--- src/rtl/store_result_monitor_if.sv ---
// ---------------------------------------------------------------------------
// store_result_monitor_if
//
// Purpose : Bundles the CPU data-memory store port so that the pass/fail
//           checker can be attached with a single connection.
//
// Signals : memwrite  [1:0]  store strobe, any nonzero value means a store
//           dataadr   [63:0] store byte address
//           writedata [63:0] store data
//
// Modports: master - the CPU side that drives the store port
//           slave  - the checker side that only observes it
// ---------------------------------------------------------------------------
interface store_result_monitor_if;

    logic [1:0]  memwrite;
    logic [63:0] dataadr;
    logic [63:0] writedata;

    modport master (
        output memwrite,
        output dataadr,
        output writedata
    );

    modport slave (
        input memwrite,
        input dataadr,
        input writedata
    );

endinterface

--- src/rtl/store_result_monitor.sv ---
// ---------------------------------------------------------------------------
// store_result_monitor
//
// Purpose : Pass/fail checker that sits on the CPU data-memory store port.
//           Every store is compared against three "test complete"
//           signatures (standard2, power2, loadstore). A cycle watchdog
//           declares failure if no signature arrives within TIMEOUT cycles.
//           The verdict is sticky until reset.
//
// Ports   : clk        system clock, all state changes on the rising edge
//           reset      asynchronous active-high reset
//           store      store port (memwrite, dataadr, writedata), slave side
//           pass       sticky, a signature matched
//           fail       sticky, watchdog expired before any match
//           done       pass | fail
//           pass_id    0 none, 1 standard2, 2 power2, 3 loadstore
//           cycle_cnt  cycles spent in RUN, frozen at the verdict
//           store_cnt  stores seen in RUN, saturating at 255
//
// Optional: define STORE_LOG_EN to add last_adr, last_data and last_we,
//           which hold the most recent store seen while running.
// ---------------------------------------------------------------------------
module store_result_monitor #(
    parameter int          TIMEOUT  = 512,
    parameter int          CNT_W    = 10,
    parameter logic [63:0] ADDR_STD = 64'd84,
    parameter logic [63:0] DATA_STD = 64'd7,
    parameter logic [63:0] ADDR_PWR = 64'd128,
    parameter logic [63:0] DATA_PWR = 64'd7,
    parameter logic [63:0] ADDR_LS  = 64'd80,
    parameter logic [63:0] DATA_LS  = 64'd1
) (
    input  logic                   clk,
    input  logic                   reset,
    store_result_monitor_if.slave  store,
    output logic                   pass,
    output logic                   fail,
    output logic                   done,
    output logic [1:0]             pass_id,
    output logic [CNT_W-1:0]       cycle_cnt,
    output logic [7:0]             store_cnt
`ifdef STORE_LOG_EN
    ,
    output logic [63:0]            last_adr,
    output logic [63:0]            last_data,
    output logic [1:0]             last_we
`endif
);

    typedef enum logic [1:0] {
        RUN  = 2'd0,
        PASS = 2'd1,
        FAIL = 2'd2
    } state_t;

    // The watchdog fires on the edge where the counter already shows its
    // last allowed value, so fail rises after exactly TIMEOUT RUN cycles.
    localparam logic [CNT_W-1:0] LAST_CYCLE = CNT_W'(TIMEOUT - 1);

    state_t           state_q;
    state_t           state_d;
    logic [1:0]       passId_q;
    logic [1:0]       passId_d;
    logic [CNT_W-1:0] cycleCnt_q;
    logic [CNT_W-1:0] cycleCnt_d;
    logic [7:0]       storeCnt_q;
    logic [7:0]       storeCnt_d;

    logic storeValid;
    logic matchStd;
    logic matchPwr;
    logic matchLs;
    logic anyMatch;

    // A store is any nonzero strobe; signatures need exact 64-bit equality
    // on both address and data.
    assign storeValid = |store.memwrite;
    assign matchStd   = storeValid && (store.dataadr == ADDR_STD) && (store.writedata == DATA_STD);
    assign matchPwr   = storeValid && (store.dataadr == ADDR_PWR) && (store.writedata == DATA_PWR);
    assign matchLs    = storeValid && (store.dataadr == ADDR_LS)  && (store.writedata == DATA_LS);
    assign anyMatch   = matchStd || matchPwr || matchLs;

    // State and counter registers; reset returns to RUN with everything
    // cleared without waiting for a clock edge.
    always_ff @(posedge clk or posedge reset) begin
        if (reset) begin
            state_q    <= RUN;
            passId_q   <= 2'd0;
            cycleCnt_q <= '0;
            storeCnt_q <= 8'd0;
        end else begin
            state_q    <= state_d;
            passId_q   <= passId_d;
            cycleCnt_q <= cycleCnt_d;
            storeCnt_q <= storeCnt_d;
        end
    end

    // Next-state logic. A signature match beats the watchdog in the same
    // cycle, and standard2 > power2 > loadstore when several match at once.
    // PASS and FAIL hold every register, which freezes the counters.
    always_comb begin
        state_d    = state_q;
        passId_d   = passId_q;
        cycleCnt_d = cycleCnt_q;
        storeCnt_d = storeCnt_q;
        case (state_q)
            RUN: begin
                if (storeValid && (storeCnt_q != 8'hFF)) begin
                    storeCnt_d = storeCnt_q + 8'd1;
                end
                if (anyMatch) begin
                    state_d = PASS;
                    if (matchStd) begin
                        passId_d = 2'd1;
                    end else if (matchPwr) begin
                        passId_d = 2'd2;
                    end else begin
                        passId_d = 2'd3;
                    end
                end else if (cycleCnt_q == LAST_CYCLE) begin
                    state_d = FAIL;
                end else begin
                    cycleCnt_d = cycleCnt_q + 1'b1;
                end
            end
            default: begin
            end
        endcase
    end

    // Verdict flags come straight from the state register, so they are
    // registered, mutually exclusive and share the same one-cycle latency.
    assign pass      = (state_q == PASS);
    assign fail      = (state_q == FAIL);
    assign done      = pass | fail;
    assign pass_id   = passId_q;
    assign cycle_cnt = cycleCnt_q;
    assign store_cnt = storeCnt_q;

`ifdef STORE_LOG_EN
    logic [63:0] lastAdr_q;
    logic [63:0] lastData_q;
    logic [1:0]  lastWe_q;

    // Capture only while running so that after a timeout the log shows the
    // final store made before the verdict.
    always_ff @(posedge clk or posedge reset) begin
        if (reset) begin
            lastAdr_q  <= 64'd0;
            lastData_q <= 64'd0;
            lastWe_q   <= 2'd0;
        end else if ((state_q == RUN) && storeValid) begin
            lastAdr_q  <= store.dataadr;
            lastData_q <= store.writedata;
            lastWe_q   <= store.memwrite;
        end
    end

    assign last_adr  = lastAdr_q;
    assign last_data = lastData_q;
    assign last_we   = lastWe_q;
`endif

endmodule

--- src/flat_wrapper.sv ---
// flat-port wrapper written by rule: the top's interface ports become plain ports
module store_result_monitor_flat 
#(
    parameter int          TIMEOUT  = 512,
    parameter int          CNT_W    = 10,
    parameter logic [63:0] ADDR_STD = 64'd84,
    parameter logic [63:0] DATA_STD = 64'd7,
    parameter logic [63:0] ADDR_PWR = 64'd128,
    parameter logic [63:0] DATA_PWR = 64'd7,
    parameter logic [63:0] ADDR_LS  = 64'd80,
    parameter logic [63:0] DATA_LS  = 64'd1
)
  (clk, reset, pass, fail, done, pass_id, cycle_cnt, store_cnt, store_memwrite, store_dataadr, store_writedata);
  store_result_monitor_if store_i ();
  input  logic clk;
  input  logic reset;
  output logic pass;
  output logic fail;
  output logic done;
  output logic [1:0] pass_id;
  output logic [CNT_W-1:0] cycle_cnt;
  output logic [7:0] store_cnt;
  input wire logic [$bits(store_i.memwrite)-1:0] store_memwrite;
  input wire logic [$bits(store_i.dataadr)-1:0] store_dataadr;
  input wire logic [$bits(store_i.writedata)-1:0] store_writedata;
  assign store_i.memwrite = store_memwrite;
  assign store_i.dataadr = store_dataadr;
  assign store_i.writedata = store_writedata;
  store_result_monitor #(.TIMEOUT(TIMEOUT), .CNT_W(CNT_W), .ADDR_STD(ADDR_STD), .DATA_STD(DATA_STD), .ADDR_PWR(ADDR_PWR), .DATA_PWR(DATA_PWR), .ADDR_LS(ADDR_LS), .DATA_LS(DATA_LS)) u_core (.clk(clk), .reset(reset), .store(store_i), .pass(pass), .fail(fail), .done(done), .pass_id(pass_id), .cycle_cnt(cycle_cnt), .store_cnt(store_cnt));
endmodule
--- config.mk ---
export PLATFORM = ihp-sg13g2
export DESIGN_NAME = store_result_monitor_flat
export DESIGN_NICKNAME = d
export VERILOG_FILES = /design/src/rtl/store_result_monitor_if.sv /design/src/rtl/store_result_monitor.sv /design/src/flat_wrapper.sv
export SDC_FILE = /design/constraint.sdc
export NUM_CORES = 1
export LEC_CHECK = 0
export ABC_AREA = 1
export BUFFER_PORTS_ARGS = -buffer_cell sg13g2_buf_2
export CAP_MARGIN = 20
export CORE_ASPECT_RATIO = 0.6
export CORE_MARGIN = 30
export CORE_UTILIZATION = 42
export CTS_BUF_LIST = sg13g2_buf_4 sg13g2_buf_8 sg13g2_buf_16
export DETAILED_ROUTE_END_ITERATION = 10
export PLACE_DENSITY_LB_ADDON = 0.12
export SLEW_MARGIN = 10
export SYNTH_ARGS = -nofsm -noshare
export SYNTH_HDL_FRONTEND = slang
export SYNTH_SLANG_ARGS = --single-unit
--- constraint.sdc ---
create_clock -name clk -period 1.55 [get_ports clk]
set_input_delay 0.31 -clock clk [delete_from_list [all_inputs] [get_ports clk]]
set_output_delay 0.31 -clock clk [all_outputs]
set_load 0.05 [all_outputs]
* Word level (Yosys, flattened, before mapping)
Index checks and enable logic that the tools add are counted. W data, S select, Z words.
Word-level totals: register bits after elaboration 22, logic and storage cells 38, input port bits 132, output and inout port bits 23
Operators by class: equality and inequality tests 9, muxes and demuxes 4, bitwise logic cells 3, add/sub/neg operators 2, reduce and logical (&&, ||, !) cells 16
Operator list (count):
- $eq A64 B7 Y1 const B | 2
- $eq A64 B1 Y1 const B | 1
- $eq A64 B3 Y1 const B | 1
- $eq A64 B8 Y1 const B | 1
- $add A10 B1 Y10 const B | 1
- $eq A10 B9 Y1 const B | 1
- $add A8 B1 Y8 const B | 1
- $ne A8 B8 Y1 const B | 1
- $logic_and A1 B1 Y1 | 7
- $mux W2 | 3
- $reduce_and A2 Y1 | 3
- $reduce_and A3 Y1 | 1
- $eq A2 B1 Y1 const B | 1
- $eq A2 B2 Y1 const B | 1
- $logic_not A2 Y1 | 1
- $logic_or A1 B1 Y1 | 2
- $not A1 Y1 | 2
- $reduce_bool A2 Y1 | 1
- $reduce_or A2 Y1 | 1
- $mux W1 | 1
- $or A1 B1 Y1 | 1

* Logic depth before layout (Yosys ltp)
Gate-level depths: netlist (run 1).
depth in word-level cells 7, depth in mapped cells 13, depth with buffers taken out 12

* Worst setup path after synthesis (run 1)
OpenSTA, ideal clock, no wires.
path type reg-to-reg, start register u_core.cycleCnt_q[0] (netlist: u_core.cycle_cnt[0]), end register u_core.cycleCnt_q[5] (netlist: u_core.cycle_cnt[5]), setup time 0.119 ns, stages on the path, launching flop included 10, path slack 0.117 ns, path buffers 1, data arrival time 1.314 ns, cell sequence dfrbpq_1 nand3_1 nor3_2 nand4_1 nor3_2 nor2_2 nand3_1 buf_8 nand2_2 nand2_2
Between the ends: word-level cells in the longest chain between the ends 3, elaborated cells between the ends (all ways) 4, those cells by class add/sub: 1; eq/ne: 1; bitwise: 1; reduce/logical: 1
Ends and longest elaborated chain:
- from (decl) | line store_result_monitor.sv:64 | logic [CNT_W-1:0] cycleCnt_q;
- from (signal assigned) | line store_result_monitor.sv:94 | cycleCnt_q <= cycleCnt_d;
- parallel branches: the longest is 3 deep, another holds $add A10 B1 Y10
Parallel ways; which one is timed is not known. A chain may end at the register's enable or synchronous reset.

* Final worst setup path (run 1)
start register u_core.cycleCnt_q[1] (netlist: u_core.cycle_cnt[1]), end register u_core.cycleCnt_q[2] (netlist: u_core.cycle_cnt[2])
The elaborated chain is that of the path after synthesis.

==> results by group, run 1 <==
Status
  – Outcome: complete, no violations

Drt
  – Drt pass-1 iters: 4
  – Detail Route Antenna Nets: 0
  – DR DRC count: 0
  – DR iter-0 viols: 68
  – Via Count: 2,063
  – Wirelength per Cell: 25.8 µm
  – Vias per std cell: 4.75
  – Detailed Route WL: 11.2 mm

Synth
  – Sequential area share after synthesis: 34.4%
  – Top post-synthesis cells by area: dfrbpq_1 (34%), nor2_1 (22%), nand2_1 (10%), nand2_2 (6.6%), nand4_1 (4.5%)
  – Dominant cell type by area after synthesis: dfrbpq_1
  – Mapped Nets: 398
  – Yosys top cell area share: 34.4%
  – Unique cell type count in the Yosys netlist: 24
  – Synthesized area: 3130 µm²
  – FF+latch count, synth: 22
  – Cells after synthesis: 266
  – Synth Warn #: 1
  – Top_reg_cell synth: dfrbpq_1
  – Mean Syn Cell Area: 11.8 µm²

Clocking
  – Clock latency on the worst-skew pair: 190 ps
  – Post-CTS Repair Setup Buffers: 0
  – Hold-fix buffers at CTS: 0
  – TritonCTS Buffers: 5
  – Maximum buffer depth of the clock tree: 2
  – H-tree Lvls: 2
  – PostCTS Resize Cnt: 0
  – Worst-path clk slew: 40 ps
  – TritonCTS clock tree: done
  – Root Buffer: buf_4
  – CTS sink cnt: 22

Die
  – Overall die width: 171 µm
  – CORE AREA: 7130 µm²
  – Ports: 155
  – Row count: 17
  – Tapcell count: 0
  – Initial Util: 44.0%
  – Die area: 21,800 µm²
  – Chip Height: 127 µm

Critical path
  – CP arrival: 1460 ps
  – Slowest stage delay, CP: 250 ps
  – WP buf/inv: 1
  – CP Capture Type: flop
  – Critical path startpoint category: flop
  – CP Max Fanout: 8
  – CP delay by family, top: simple AND/OR/NAND/NOR gates
  – Slowest CP cell: dfrbpq_1
  – WP data required: 1630 ps
  – CP Cell Sequence: nand3_1 -> nor3_2 -> nand4_1 -> nor3_2 -> nor2_2 -> buf_1 -> nand4_1 -> nand2_2
  – Worst setup path class: reg2reg

Power
  – Power after layout: 1140 µW
  – Power per cell area: 244 nW/µm²
  – Peak supply drop: 0.00613 V
  – P_leak: 0.174 µW

Finish
  – Filler cells: 422
  – Most common cell after layout, fill and taps aside: buf_2
  – Area Growth Syn to Fin: 48.6%
  – Register Area: 1080 µm²
  – Multi-input gate area: 1880 µm²
  – Antenna Cells: 0
  – # nets final: 566
  – Ratio of cells with drive above 1 in the final layout: 42.2%
  – Commonest non-fill, non-tap cells in the layout: buf_2 (154), nor2_1 (93), nand2_1 (45)

GRT
  – Largest net degree at the start of global routing: 9
  – Vias in the first global route: 2,128
  – Antenna violations before repair: 0
  – First-pass GRT wire length: 15.9 mm
  – Gr ovfl total: 0
  – Total Routing Usage GR: 6.92%

STA
  – Worst-margin pin slew: 244 ps
  – Clock skew: 2.44 ps
  – Max-fanout violation count: 0
  – Fmax: 724 MHz
  – PnR worst setup slack: 168 ps
  – Setup TNS: 0 ps
  – RSZ-0062 raised after global routing: false
  – Max_slew headroom: 90.3%
  – Pins Over Slew Limit: 0
  – Setup violators final: 0
  – Final Hold Vio Count: 0
  – Period utilisation layout: 89.1%
  – Hold slack: 302 ps
  – Final min period: 1380 ps

Placed design
  – Gpl congestion: 0.608
  – Place WS: 34.0 ps
  – Post-DP HPWL: 10.2 mm
  – Port buffer count: 154

Run
  – Max-cap viol count: 0

Worst hold path
  – Worst Hold Class: reg2reg
-- per-layer routing --
layer / up-vias / routed length (µm) / global-route usage [%]
Metal1: 1185 / - / -
Metal3: 32 / 4460 / 10.1
Metal2: 846 / 6440 / 18.5
Metal4: 0 / 287 / 0
Metal5: - / 0 / 0
-- final timing paths --
check / slack, ps / startpoint / cells past startpoint / end
hold reg to reg: 300 / u_core.pass_id[1]$_DFFE_PP0P_ / 2 / u_core.pass_id[1]$_DFFE_PP0P_
hold / removal: 300 / u_core.pass_id[1]$_DFFE_PP0P_ / 2 / u_core.pass_id[1]$_DFFE_PP0P_
min in group asynchronous: 440 / reset / 2 / u_core.cycle_cnt[0]$_DFFE_PP0P_
setup reg to reg: 170 / u_core.cycle_cnt[1]$_DFFE_PP0P_ / 8 / u_core.cycle_cnt[2]$_DFFE_PP0P_
setup / recovery: 170 / u_core.cycle_cnt[1]$_DFFE_PP0P_ / 8 / u_core.cycle_cnt[2]$_DFFE_PP0P_
max in group asynchronous: 880 / reset / 3 / u_core.cycle_cnt[2]$_DFFE_PP0P_
-- metrics by stage --
stage               cells  util (%)  cell area, µm²
global route          434      65.3            4650
floorplan             266         -            3130
global placement      427      64.1            4570
CTS                   434      65.3            4650
detailed placement    427      64.1            4570
finish                434      65.3            4650
-- cell families (layout without fill, tap and decap cells) --
kind of cell    Yosys count  after routing  share of synthesized area (%)
simple gates            198            198                           52.3
flops                    22             22                           34.4
buf+inv                  26            194                           5.62
compound gates            9              9                           2.61
xor+xnor                 11             11                           5.10
-- cells in the mapped netlist, types with 2 or more instances --
cell type / instances
nand3_1: 8
nor2_1: 93
buf_2: 2
nor3_2: 2
dfrbpq_1: 22
and3_1: 2
nand4_1: 13
nand2_2: 19
nand2_1: 45
xnor2_1: 8
a21oi_1: 5
xor2_1: 3
or2_1: 2
nor2b_1: 4
inv_1: 22
nor3_1: 5
o21ai_1: 4
-- worst register-to-register path: stages (launching register included) --
cell	delay [ps]
dfrbpq_1	250
nand3_1	170
nor3_2	130
nand4_1	200
nor3_2	140
nor2_2	80
buf_1	160
nand4_1	80
nand2_2	50
-- power by group --
part / switching (µW) / internal, µW
sequential: 0 / 747
combinational: 50.0 / 97.6
clock: 120 / 123
-- flip-flops by register name, indices dropped and copies added (netlist names) --
register          count
u_core.cycle_cnt     10
u_core.pass_id        2
u_core.state_q        2
u_core.store_cnt      8
-- area by class of cell --
type / count / share of cell area [%]
Multi-Input combinational cell: 218 / 40.4
Timing Repair Buffer: 165 / 32.1
Inverter: 22 / 2.57
Sequential cell: 22 / 23.2
Clock buffer: 5 / 1.56
Clock inverter: 2 / 0.234
Note: power is estimated with default switching activity, not from simulation.
==> run 2, diff against run 1 <==
--- a/config.mk
+++ b/config.mk
@@ -10,7 +10,7 @@
 export CAP_MARGIN = 20
 export CORE_ASPECT_RATIO = 0.6
 export CORE_MARGIN = 30
-export CORE_UTILIZATION = 42
+export CORE_UTILIZATION = 38
 export CTS_BUF_LIST = sg13g2_buf_4 sg13g2_buf_8 sg13g2_buf_16
 export DETAILED_ROUTE_END_ITERATION = 10
 export PLACE_DENSITY_LB_ADDON = 0.12
==> constraint.sdc (replaced) <==
create_clock -name clk -period 1.2 [get_ports clk]
set_input_delay 0.24 -clock clk [delete_from_list [all_inputs] [get_ports clk]]
set_output_delay 0.24 -clock clk [all_outputs]
set_load 0.05 [all_outputs]
==> run 2 against run 1 <==
Die area rose by 6.1%. Combinational power rose by 34%. Design area rose by 7.3%. Worst setup slack got worse by 140 ps. Sequential share of layout area fell by 1.3 points. Sequential power rose by 29%. Critical path depth rose by 2. Routed wire length rose by 1.2%. Utilization fell by 2.4 points. Register-to-register slack got worse by 140 ps.
==> results by group, run 2 (synthesized netlist as in run 1, its figures left out) <==
Status
  – Outcome: complete, no violations

Clocking
  – H-tree Lvls: 2 (unchanged)
  – Worst-path clk slew: 40 ps (about the same)
  – TritonCTS clock tree: done
  – Hold-fix buffers at CTS: 0 (unchanged)
  – Clock latency on the worst-skew pair: 190 ps (about the same)
  – TritonCTS Buffers: 5 (unchanged)
  – Maximum buffer depth of the clock tree: 2 (unchanged)
  – Root Buffer: buf_4
  – CTS sink cnt: 22 (unchanged)

Drt
  – Wirelength per Cell: 24.3 µm (-5.8%)
  – Via Count: 2,184 (+5.9%)
  – Vias per std cell: 4.69 (-1.4%)
  – Drt pass-1 iters: 4 (unchanged)
  – Detailed Route WL: 11.3 mm (+1.2%)
  – DR iter-0 viols: 55 (-19%)
  – Detail Route Antenna Nets: 0 (unchanged)
  – DR DRC count: 0 (unchanged)

Worst hold path
  – Worst Hold Class: reg2reg
  – Hold_sp: u_core.pass_id[1]$_DFFE_PP0P_
  – Hold path cells: 2 (unchanged)
  – Hold endpoint: u_core.pass_id[1]$_DFFE_PP0P_

STA
  – Final Hold Vio Count: 0 (unchanged)
  – Max_slew headroom: 94.2% (+3.9 points)
  – RSZ-0062 raised after global routing: true
  – Max-fanout violation count: 0 (unchanged)
  – Setup violators final: 0 (unchanged)
  – Final min period: 1170 ps (-214 ps)
  – Fmax: 856 MHz (+18%)
  – Clock skew: 1.55 ps (-0.894 ps)
  – Period utilisation layout: 97.3% (+8.2 points)
  – Worst-margin pin slew: 145 ps (-98.8 ps)
  – Pins Over Slew Limit: 0 (unchanged)

Placed design
  – Gpl congestion: 0.604 (-0.66%)
  – Post-DP HPWL: 10.3 mm (+0.49%)
  – DP Area: 4840 µm² (+5.9%)
  – Placed Cells: 456 (+6.8%)
  – Port buffer count: 154 (unchanged)

Finish
  – Post-route insts no fill: 466 (+7.4%)
  – Area Growth Syn to Fin: 59.3%
  – Ratio of cells with drive above 1 in the final layout: 44.4% (+2.3 points)
  – Filler cells: 471 (+12%)
  – Antenna Cells: 0 (unchanged)
  – Most common cell after layout, fill and taps aside: buf_2
  – Largest register FFs: 10 (unchanged)
  – Post-Layout Inst Area: 4990 µm² (+7.3%)
  – Commonest non-fill, non-tap cells in the layout: buf_2 (158), nor2_1 (87), nand2_1 (41)
  – # nets final: 598 (+5.7%)

Die
  – Row count: 18 (+1)
  – Tapcell count: 0 (unchanged)
  – Overall die width: 177 µm (+3.3%)
  – CORE AREA: 7940 µm² (+11%)
  – Chip Height: 130 µm (+2.7%)
  – Initial Util: 39.5% (-4.5 points)
  – Ports: 155 (unchanged)
  – Die area: 23,100 µm² (+6.1%)

Critical path
  – Reg2reg setup slack: 30 ps (-140 ps)
  – Slowest stage delay, CP: 190 ps (-60 ps)
  – Worst setup path class: reg2reg
  – CP arrival: 1250 ps (-210 ps)
  – R2r startpoint: u_core.cycle_cnt[0]$_DFFE_PP0P_
  – Critical path startpoint category: flop
  – Critical R2R Capture: u_core.cycle_cnt[7]$_DFFE_PP0P_
  – Worst Reg-to-Reg Cells: 10 (+2)
  – CP Cell Sequence: nand3_1 -> nor3_2 -> nand4_1 -> buf_2 -> nor3_2 -> nor2_2 -> buf_4 -> buf_1 -> nand4_1 -> nand2_2
  – Slowest CP cell: dfrbpq_2
  – CP Max Fanout: 8 (unchanged)
  – CP Capture Type: flop
  – WP data required: 1280 ps (-350 ps)

GRT
  – Gr ovfl total: 0 (unchanged)
  – Antenna violations before repair: 0 (unchanged)
  – First-pass GRT wire length: 16.2 mm (+2.3%)
  – Vias in the first global route: 2,308 (+8.5%)
  – Total Routing Usage GR: 6.45% (-0.48 points)
  – Largest net degree at the start of global routing: 9 (unchanged)

Power
  – P_leak: 0.208 µW (+20%)
  – Peak supply drop: 0.00567 V (-7.5%)
  – Power per cell area: 297 nW/µm² (+22%)

Run
  – Max-cap viol count: 0 (unchanged)
run 2: cell count changes in the layout (fill, tap and decap cells not counted):
cell	delta
dfrbpq_2	+6
buf_2	+4
nor4_2	+1
buf_8	+2
nand2_1	-4
nor2_1	-6
nor4_1	-1
nor2_2	+6
nand2_2	+4
buf_1	+25
buf_4	+1
dfrbpq_1	-6
run 2: stage by stage:
| stage | total power (µW) | TNS [ps] | util, % | hold slack [ps] | setup slack [ps] |
|---|---|---|---|---|---|
| 5_1_grt | 1540 | -567 | 62.9 | 326 | -77.0 |
| 6_report | 1480 | 0 | 62.9 | 298 | 32.1 |
| 3_5_place_dp | 1170 | -1740 | 61.0 | 289 | -151 |
| 4_1_cts | 1490 | -10.6 | 62.1 | 302 | -7.77 |
| 3_3_place_gp | 1170 | -1420 | 61.0 | 286 | -122 |
| 2_1_floorplan | 1020 | -1040 | - | 284 | -109 |
run 2: layer usage:
metal   global-route usage (%)  up-vias  wire, µm
Metal5                       0        -         0
Metal4                       0        0       150
Metal3                    10.2       25      4860
Metal2                    16.2      907      6320
Metal1                       -     1252         -
run 2: timing repair:
item | in CTS | in global routing
gates resized for setup | 0 | 11
cloned | 0 | 0
pin swaps | 2 | 3
setup endpoints to repair | 8 | 16
setup buffers | 1 | 3
run 2: critical path, delay by kind of cell (launching register included):
family / cells / cell delay [ps]
buffers and inverters: 3 / 290
AND/OR/NAND/NOR: 7 / 580
flip-flops: 1 / 190
run 2: how the worst max path moves through the flow:
stage | start | endpoint | slack [ps] | depth (start not counted)
after global placement | store_writedata[39] | u_core.pass_id[0]$_DFFE_PP0P_ | -120 | 13
after global routing | u_core.cycle_cnt[0]$_DFFE_PP0P_ | u_core.cycle_cnt[2]$_DFFE_PP0P_ | -80 | 10
after detailed placement | store_writedata[54] | u_core.pass_id[0]$_DFFE_PP0P_ | -150 | 13
after CTS | u_core.cycle_cnt[0]$_DFFE_PP0P_ | u_core.cycle_cnt[2]$_DFFE_PP0P_ | -8 | 10
final | u_core.cycle_cnt[0]$_DFFE_PP0P_ | u_core.cycle_cnt[7]$_DFFE_PP0P_ | 30 | 10
after floorplan | u_core.cycle_cnt[1]$_DFFE_PP0P_ | u_core.cycle_cnt[5]$_DFFE_PP0P_ | -110 | 9
run 2: layout make-up:
class / instances / area [µm²] / area share (%)
Inverter: 22 / 120 / 2.40
Clock inverter: 2 / 10.9 / 0.218
Timing Repair Buffer: 197 / 1770 / 35.5
Sequential cell: 22 / 1090 / 21.8
Multi-Input combinational cell: 218 / 1930 / 38.6
Clock buffer: 5 / 72.6 / 1.45
run 2: power breakdown:
group	internal, µW	switching, µW	total [µW]
Clock	159	160	319
Combinational	131	68.0	199
Sequential	965	0	965
